[config.mk]
export PLATFORM = asap7
export DESIGN_NAME = mem_fifo_ctrl
export DESIGN_NICKNAME = d
export VERILOG_FILES = /design/src/rtl/mem_fifo_ctrl.sv
export SDC_FILE = /design/constraint.sdc
export NUM_CORES = 1
export LEC_CHECK = 0
export BUFFER_PORTS_ARGS = -buffer_cell BUFx2_ASAP7_75t_R
export CAP_MARGIN = 20
export CORE_MARGIN = 1
export CORE_UTILIZATION = 45
export CORNER = TC
export CTS_BUF_LIST = BUFx8_ASAP7_75t_R
export CTS_CLUSTER_SIZE = 28
export DETAILED_ROUTE_END_ITERATION = 10
export PLACE_DENSITY = 0.76
export SKIP_LAST_GASP = 1
export SYNTH_ARGS = -nofsm -noshare
export SYNTH_HDL_FRONTEND = slang
export SYNTH_SLANG_ARGS = --single-unit
[constraint.sdc]
# times in ps, capacitances in fF
create_clock -name clk -period 970 [get_ports clk]
set_clock_uncertainty 5 [all_clocks]
set_input_delay 194 -clock clk [delete_from_list [all_inputs] [get_ports clk]]
set_output_delay 194 -clock clk [all_outputs]
set_load 1 [all_outputs]
[src/rtl/mem_fifo_ctrl.sv]
// FIFO controller for an external 1R1W masked SRAM macro.
// A 2-entry output buffer hides the macro's 1-cycle read latency.
module mem_fifo_ctrl #(
  parameter int DEPTH      = 32,
  parameter int ADDR_WIDTH = 5,
  parameter int WIDTH      = 64,
  parameter int MASK_GRAN  = 8,
  localparam int MASK_WIDTH = WIDTH / MASK_GRAN
) (
  input  logic                    clk,
  input  logic                    rst_n,
  input  logic                    enq_valid,
  output logic                    enq_ready,
  input  logic [WIDTH-1:0]        enq_data,
  output logic                    deq_valid,
  input  logic                    deq_ready,
  output logic [WIDTH-1:0]        deq_data,
  output logic [ADDR_WIDTH+1:0]   count,
  output logic [ADDR_WIDTH-1:0]   mem_r_addr,
  output logic                    mem_r_en,
  input  logic [WIDTH-1:0]        mem_r_data,
  output logic [ADDR_WIDTH-1:0]   mem_w_addr,
  output logic                    mem_w_en,
  output logic [WIDTH-1:0]        mem_w_data,
  output logic [MASK_WIDTH-1:0]   mem_w_mask
);

  localparam logic [ADDR_WIDTH:0] L_DEPTH = (ADDR_WIDTH+1)'(DEPTH);

  logic [ADDR_WIDTH-1:0] r_wptr;
  logic [ADDR_WIDTH-1:0] r_rptr;
  logic [ADDR_WIDTH:0]   r_mem_cnt;
  logic                  r_inflight;
  logic [WIDTH-1:0]      r_ob0;
  logic [WIDTH-1:0]      r_ob1;
  logic [1:0]            r_ob_cnt;

  logic                  w_enq_fire;
  logic                  w_deq_fire;
  logic                  w_rd_fire;
  logic [1:0]            w_ob_left;
  logic [1:0]            w_ob_cnt_nxt;
  logic [WIDTH-1:0]      w_ob0_nxt;
  logic [WIDTH-1:0]      w_ob1_nxt;

  assign enq_ready  = (r_mem_cnt < L_DEPTH);
  assign deq_valid  = (r_ob_cnt != 2'd0);
  assign w_enq_fire = rst_n & enq_valid & enq_ready;
  assign w_deq_fire = rst_n & deq_valid & deq_ready;
  assign w_ob_left  = r_ob_cnt - {1'b0, w_deq_fire};

  // Issue a read only if the buffer can absorb it after this cycle's pop.
  assign w_rd_fire = rst_n & (r_mem_cnt != '0) &
                     ((w_ob_left + {1'b0, r_inflight}) < 2'd2);

  assign mem_w_en   = w_enq_fire;
  assign mem_w_addr = r_wptr;
  assign mem_w_data = enq_data;
  assign mem_w_mask = {MASK_WIDTH{w_enq_fire}};
  assign mem_r_en   = w_rd_fire;
  assign mem_r_addr = r_rptr;
  assign deq_data   = r_ob0;

  assign count = {1'b0, r_mem_cnt}
               + {{ADDR_WIDTH{1'b0}}, r_ob_cnt}
               + {{(ADDR_WIDTH+1){1'b0}}, r_inflight};

  // Pop the head first, then land returning read data at the new tail.
  always_comb begin
    w_ob0_nxt    = r_ob0;
    w_ob1_nxt    = r_ob1;
    w_ob_cnt_nxt = w_ob_left + {1'b0, r_inflight};
    if (w_deq_fire) begin
      w_ob0_nxt = r_ob1;
    end
    if (r_inflight) begin
      if (w_ob_left == 2'd0) begin
        w_ob0_nxt = mem_r_data;
      end else begin
        w_ob1_nxt = mem_r_data;
      end
    end
  end

  always_ff @(posedge clk) begin
    if (!rst_n) begin
      r_wptr     <= '0;
      r_rptr     <= '0;
      r_mem_cnt  <= '0;
      r_inflight <= 1'b0;
      r_ob0      <= '0;
      r_ob1      <= '0;
      r_ob_cnt   <= '0;
    end else begin
      if (w_enq_fire) begin
        r_wptr <= r_wptr + 1'b1;
      end
      if (w_rd_fire) begin
        r_rptr <= r_rptr + 1'b1;
      end
      r_mem_cnt  <= r_mem_cnt
                  + (ADDR_WIDTH+1)'(w_enq_fire)
                  - (ADDR_WIDTH+1)'(w_rd_fire);
      r_inflight <= w_rd_fire;
      r_ob0      <= w_ob0_nxt;
      r_ob1      <= w_ob1_nxt;
      r_ob_cnt   <= w_ob_cnt_nxt;
    end
  end

endmodule
# --- Word-level counts from Yosys, hierarchy flattened ---
# Cells that the tools add are included.
classes:
  reduce_logical: 4
  order_cmp: 2
  n_bitwise: 7
  mux: 3
  add_sub_neg: 8
ops:
  columns: ["op", "n"]
  rows:
  - ["$mux W64", 3]
  - ["$add A5 B1 Y5 const B", 2]
  - ["$add A6 B2 Y7", 1]
  - ["$add A7 B1 Y7", 1]
  - ["$add A6 B1 Y6", 1]
  - ["$and A1 B1 Y1", 6]
  - ["$lt A6 B6 Y1 const B", 1]
  - ["$reduce_bool A6 Y1", 1]
  - ["$sub A6 B1 Y6", 1]
  - ["$add A2 B1 Y2", 1]
  - ["$logic_not A2 Y1", 1]
  - ["$lt A2 B2 Y1 const B", 1]
  - ["$reduce_and A2 Y1", 1]
  - ["$reduce_bool A2 Y1", 1]
  - ["$sub A2 B1 Y2", 1]
  - ["$not A1 Y1", 1]
word_totals:
  wordCells: 31
  reg_bits: 147
  inputBits: 132
  out_inout_bits: 157

# --- Longest topological paths before layout ---
# Gate-level depths: netlist of run 1.
depth:
  word_depth: 8
  mapped_depth: 12

# --- Least setup slack after synthesis of run 1 ---
# No wires, ideal clock.
synth_path:
  path_kind: "input-to-output"
  start: "input port rst_n"
  end: "output port mem_r_en"
  required_ps: 771.0
  path_stages: 5
  t_arrival_ps: 330.8
  slack_ps: 440.2
  path_cell_list: "AO21x2 > OR3x1 > AO32x1 > BUFx6f > INVx1"
synth_between:
  elab_chain_cells: 6
synth_rtl:
  columns: ["item", "line_no", "source"]
  rows:
  - ["start, declared", "11", "input logic rst_n,"]
  - ["$and A1 B1 Y1 (2 in a row)", "49", "assign w_deq_fire = rst_n & deq_valid & deq_ready;"]
  - ["$sub A2 B1 Y2", "50", "assign w_ob_left = r_ob_cnt - {1'b0, w_deq_fire};"]
  - ["$add A2 B1 Y2", "54", "((w_ob_left + {1'b0, r_inflight}) < 2'd2);"]
  - ["$lt A2 B2 Y1", "54", null]
  - ["$and A1 B1 Y1 (*)", "53", "assign w_rd_fire = rst_n & (r_mem_cnt != '0) &"]
  - ["end, declared", "20", "output logic mem_r_en,"]
# Mark *: on every way between the ends. The rest lies on a longest branch, timed or not.

# --- Worst setup path after layout of run 1 ---
# Same ends and word-level chain as after synthesis.

==> key figures, run 1 <==
Floorplan
  – Initial core utilization: 45.5%
  – Core ar.: 238 µm²
  – Die width: 17.5 µm
  – Die height: 17.5 µm
  – # IOs: 289
  – Row Count: 57
  – Die Area: 306 µm²

CTS
  – Root Buffer: BUFx8
  – Max Root-Sink Buffers: 2
  – Post-CTS setup buffers: 0
  – Clock latency at the later pin of the worst-skew pair: 63 ps
  – TritonCTS clock tree: done
  – Cts bufs inserted: 17
  – Hold_buf cts: 0
  – Post-CTS Resized: 0
  – Clk slew on worst S/H paths: 18 ps
  – Htree depth: 4
  – CTS sink count: 147

Synth
  – Sequential element share of the synthesized area: 39.6%
  – Compound-Gate Fraction of Synth Area: 26.5%
  – Top cell type's share of synthesized area: 39.6%
  – Unique masters post-synth: 32
  – Avg Inst Size Synth: 0.117 µm²
  – FF+latch count, synth: 147
  – Adder-Cell Fraction of Synth Area: 0.566%
  – Post-Syn Area: 108 µm²
  – Synth Flop Type: DFFHQNx1
  – Post-synth top area cell: DFFHQNx1
  – Post-Synthesis Cells: 923
  – Most instantiated cells after synthesis: INVx1, DFFHQNx1, BUFx2
  – Post-synth ARST share: 0%
  – Largest family of logic cells by synthesized area: compound AO/OA/AOI/OAI gates
  – Count leader, synth: INVx1
  – Synth warnings: 1
  – Net count after synthesis: 1,058
  – Post-synthesis simple-gate area fraction: 15.3%
  – Synth top area cells: DFFHQNx1, OA211x2, AO21x1
  – Xor/xnor share of the synthesized area: 1.95%

Setup path
  – Setup crit end kind: primary output
  – Critical Path AT: 465 ps
  – R2R Setup Slk: 539 ps
  – Reg2Reg Depth: 10
  – Worst r2r dst: r_mem_cnt[4]
  – Crit Path Max Fanout: 77
  – Worst Path Class, Setup: in2out
  – Critical path startpoint category: primary input
  – Worst path required time: 771 ps
  – R2R Path Start: r_mem_cnt[2]

STA
  – Worst slew pin tran: 223 ps
  – Fmax: 1510 MHz
  – Post-Route Setup TNS: 0 ps
  – Final period util: 68.5%
  – Rel. slew slack: 30.3%
  – RSZ-0062 raised after global routing: no
  – Final Hold Violating Endpoints: 0
  – Setup violators final: 0
  – Fin crit period: 664 ps
  – Final Max Slew Viols: 0

Drt
  – M4 wire length: 254 µm
  – M3 wire length: 935 µm
  – DR iter-0 viols: 194
  – Iteration count of the initial detailed-routing pass: 4
  – Routed Antenna Nets: 0
  – Routed WL per cell: 1.91 µm
  – Wl on M2: 815 µm
  – Via count: 7,554
  – Residual DRC: 0
  – Post-DR vias/cell: 6.90
  – Final WL: 2.09 mm

Pwr
  – Pwr dens: 6480 mW/mm²
  – Max VDD drop: 1.68 mV
  – Leakage power figure: 112 nW

Global routing
  – First-pass GRT wire length: 3.34 mm
  – GRT overflow: 0
  – Largest net degree at the start of global routing: 129
  – Total track usage: 8.30%
  – Vias in the first global route: 7,120

Finish
  – Ant diodes: 0
  – Final #Nets: 1,102
  – Fill cells: 1,251
  – Share of layout cells above drive strength 1: 44.0%
  – Fin cells: 1,094
  – Area grow syn2layout: 9.30%

Run status
  – Outcome: complete, no violations

Placed design
  – Buffers on Ports: 160
  – Placed insts: 1,062
  – Post-DP HPWL: 1.29 mm
  – GPL Wtd Cong: 0.535

Min path
  – Worst Hold Path EP: mem_w_addr[1]
  – Tightest Hold Check Type: reg2reg
  – Hold_sp: mem_w_addr[1]
  – Hold Path Cell Cnt: 1

Job
  – Max Cap Viol: 0
layout by cell type, fill, tap and decap left out, types with 2 or more instances in the layout:
cell / n
AND2x2: 76
AND3x1: 9
AND4x1: 2
AO21x1: 132
AO21x2: 2
AO31x2: 2
AOI21x1: 2
BUFx2: 159
BUFx3: 7
BUFx8: 18
CKINVDCx5p33: 2
DFFHQNx1: 147
FAx1: 3
INVx1: 157
INVx2: 2
INVx4: 5
INVx5: 2
INVx6: 2
NAND2x1: 73
NAND3x1: 2
NOR2x1: 2
OA211x2: 129
OA21x2: 3
OAI21x1: 4
OR2x2: 6
OR3x1: 9
OR5x1: 2
XNOR2x1: 2
XNOR2x2: 8
XOR2x2: 3
flip-flops by register name (all words and copies together), names as in the netlist:
name / flops
deq_data: 64
mem_r_addr: 5
mem_w_addr: 5
r_inflight: 1
r_mem_cnt: 6
r_ob1: 64
r_ob_cnt: 2
metal layers:
| metal | GRT usage, % | share of wire (%) |
|---|---|---|
| M6 | 0.268 | 0.14 |
| M7 | 0 | 0 |
| M3 | 15.6 | 45 |
| M2 | 19.0 | 39 |
| M5 | 2.42 | 4.0 |
| M4 | 3.73 | 12 |
critical path, stage by stage:
cell and delay, ps:
BUFx3 65, INVx1 61, OR2x2 35, AO32x1 50, INVx1 21, BUFx2 23
metrics by stage:
step / hold slack, ps / setup WS (ps) / instance area, µm² / total power [mW] / utilization (%)
after CTS: 59.6 / 307 / 118 / 0.772 / 49.7
final: 60.1 / 306 / 118 / 0.766 / 49.7
after floorplan: 57.5 / 440 / 108 / 0.582 / -
after global routing: 62.4 / 292 / 118 / 0.796 / 49.7
after global placement: 59.0 / 264 / 113 / 0.626 / 47.7
after detailed placement: 58.9 / 264 / 113 / 0.628 / 47.7
worst max-delay path by stage:
stage	from	end	slack, ps	cells past startpoint
global placement	rst_n	deq_data[60]	264	8
global route	rst_n	mem_r_en	292	6
finish	rst_n	mem_r_en	306	6
CTS	rst_n	mem_r_en	307	6
detailed placement	rst_n	deq_data[57]	264	8
floorplan	rst_n	mem_r_en	440	5
report_power, final:
group	switching, mW	internal (mW)	total (mW)
Clock	0.0755	0.0702	0.146
Sequential	0.0269	0.261	0.288
Combinational	0.149	0.183	0.332
logic make-up after synthesis:
logic type,after synthesis
AO/OA/AOI/OAI,276
AND/OR/NAND/NOR,185
adder cells (fa/ha/maj),3
buffers and inverters,299
flip-flops,147
XOR/XNOR,13
final cells by class:
type | instances | area, µm² | area share, %
Clock buffer | 18 | 3.15 | 2.66
Tap cell | 114 | 3.32 | 2.81
Sequential cell | 147 | 42.9 | 36.3
Inverter | 157 | 6.88 | 5.82
Clock inverter | 14 | 1.69 | 1.43
Multi-Input combinational cell | 477 | 47.9 | 40.6
Timing Repair Buffer | 167 | 12.3 | 10.4
(Power assumes the default switching activity.)
==> run 2: changes to the inputs <==
PLACE_DENSITY = 0.79   (was 0.76)
clock period = 530 ps   (was 970 ps; I/O delays follow)
==> key figures, run 2 (synthesis results as in run 1) <==
Run status
  – Outcome: complete, no violations

Setup path
  – Worst path required time: 419 ps (-352 ps)
  – Critical path startpoint category: register
  – Reg2Reg Depth: 10 (unchanged)
  – R2R Path Start: r_mem_cnt[1]
  – Critical Path AT: 380 ps (-85 ps)
  – R2R Setup Slk: 109 ps (-430 ps)
  – Worst Path Class, Setup: reg2out
  – Setup crit end kind: primary output
  – Crit Path Max Fanout: 6 (-92%)
  – Worst r2r dst: r_mem_cnt[4]

Drt
  – DR iter-0 viols: 178 (-8.2%)
  – Post-DR vias/cell: 7.00 (+1.3%)
  – M4 wire length: 242 µm (-4.7%)
  – M3 wire length: 936 µm (+0.11%)
  – Via count: 7,681 (+1.7%)
  – Iteration count of the initial detailed-routing pass: 4 (unchanged)
  – Wl on M2: 824 µm (+1.1%)
  – Final WL: 2.10 mm (+0.24%)
  – Residual DRC: 0 (unchanged)
  – Routed WL per cell: 1.91 µm (-0.13%)
  – Routed Antenna Nets: 0 (unchanged)

Min path
  – Hold Path Cell Cnt: 1 (unchanged)
  – Hold_sp: mem_w_addr[1]
  – Tightest Hold Check Type: reg2reg
  – Worst Hold Path EP: mem_w_addr[1]

Pwr
  – Comb pwr share: 44.3% (+0.9 points)
  – Leakage power figure: 113 nW (+0.86%)
  – Sw frac: 32.3% (-0.60 points)
  – Internal: 944 µW (+84%)
  – P_sw: 450 µW (+79%)
  – Clock power frac: 18.1% (-0.9 points)
  – Max VDD drop: 3.19 mV (+90%)
  – Pwr dens: 11,800 mW/mm² (+82%)
  – Register share of total power: 37.6% (about the same)

Finish
  – Post-layout util: 49.7% (about the same)
  – Share of layout cells above drive strength 1: 44.1% (+0.13 points)
  – Commonest non-fill, non-tap cell in the layout: BUFx2
  – Most frequent cells in the layout: BUFx2, INVx1, DFFHQNx1, AO21x1, OA211x2
  – Ant diodes: 0 (unchanged)
  – Final instance area: 118 µm² (about the same)
  – Fill cells: 1,241 (-0.80%)
  – Final #Nets: 1,108 (+0.54%)
  – Area grow syn2layout: 9.28% (about the same)

STA
  – Final hold slack: 60.1 ps (+0.0688 ps)
  – Post-Route Setup TNS: 0 ps (unchanged)
  – RSZ-0062 raised after global routing: no
  – Final worst setup slack: 39.2 ps (-267 ps)
  – Setup violators final: 0 (unchanged)
  – Fmax: 2040 MHz
  – Final Hold Violating Endpoints: 0 (unchanged)
  – Worst slew pin tran: 237 ps (+14.3 ps)
  – Final Max Slew Viols: 0 (unchanged)
  – Fin crit period: 491 ps
  – Rel. slew slack: 25.8% (-4.5 points)
  – Final period util: 92.6%

Global routing
  – GRT overflow: 0 (unchanged)
  – Largest net degree at the start of global routing: 90 (-30%)
  – Total track usage: 8.33% (+0.023 points)
  – First-pass GRT wire length: 3.36 mm (+0.57%)
  – Vias in the first global route: 7,185 (+0.91%)

CTS
  – Hold_buf cts: 0 (unchanged)
  – Max Root-Sink Buffers: 2 (unchanged)
  – Cts bufs inserted: 17 (unchanged)
  – Post-CTS setup buffers: 0 (unchanged)
  – Htree depth: 4 (unchanged)
  – Clock latency at the later pin of the worst-skew pair: 63 ps (about the same)
  – Clk slew on worst S/H paths: 17 ps (about the same)
  – Root Buffer: BUFx8
  – TritonCTS clock tree: done
  – CTS sink count: 147 (unchanged)
  – Post-CTS Resized: 0 (unchanged)

Floorplan
  – Core ar.: 238 µm² (unchanged)
  – Initial core utilization: 45.5% (unchanged)
  – Die height: 17.5 µm (unchanged)
  – Die Area: 306 µm² (unchanged)
  – # IOs: 289 (unchanged)
  – Die width: 17.5 µm (unchanged)
  – Row Count: 57 (unchanged)

Job
  – Max Cap Viol: 0 (unchanged)

Placed design
  – GPL Wtd Cong: 0.540 (+0.97%)
  – Area post-placement: 114 µm² (+0.62%)
  – Pre-CTS setup slack: 62.8 ps (-201 ps)
  – Post-DP HPWL: 1.31 mm (+1.6%)
  – Buffers on Ports: 160 (unchanged)
-- run 2: how the worst max path moves through the flow --
stage                     cells after the start            to  slack [ps]  startpoint
after floorplan                              11  r_mem_cnt[4]         113       rst_n
after global placement                        8  deq_data[41]          65       rst_n
after detailed placement                      8  deq_data[39]          63       rst_n
after CTS                                     8      count[5]          36  r_inflight
after global routing                          8      count[5]          21  r_inflight
final                                         8      count[5]          39  r_inflight
-- run 2: per-stage QoR --
stage               instances  total power, mW
detailed placement       1068             1.15
finish                   1098             1.39
global placement         1068             1.15
floorplan                 923             1.06
CTS                      1098             1.40
global route             1098             1.45
-- run 2: cell type report --
type	count	area, µm²	share of cell area, %
sequential	147	42.9	36.3
tap	114	3.32	2.81
timing repair buffer	173	13.0	11.0
clock inverter	11	0.787	0.666
multi-input combinational	477	47.9	40.6
inverter	157	6.88	5.82
clock buffer	19	3.32	2.81
-- run 2: metal layers --
layer	share of wire, %	up-vias	global-route usage, %
M4	12	185	3.52
M1	-	3015	-
M3	45	469	15.3
M2	39	3982	19.3
M6	0.24	0	0.371
M5	4.2	30	2.62
M7	0	-	0
-- run 2: power by group through the flow --
stage | Sequential (mW) | Combinational (mW) | Clock (mW)
final | 0.524 | 0.617 | 0.253
after global routing | 0.528 | 0.651 | 0.266
after CTS | 0.525 | 0.621 | 0.257
after detailed placement | 0.537 | 0.618 | 0
after global placement | 0.536 | 0.614 | 0
after floorplan | 0.524 | 0.541 | 0
-- run 2: worst max-delay path, stage by stage (launching register included) --
cell      delay (ps)
DFFHQNx1          75
INVx1             38
FAx1              33
INVx1             18
FAx1              39
OR3x1             33
OR2x2             25
XNOR2x2           35
BUFx2             20
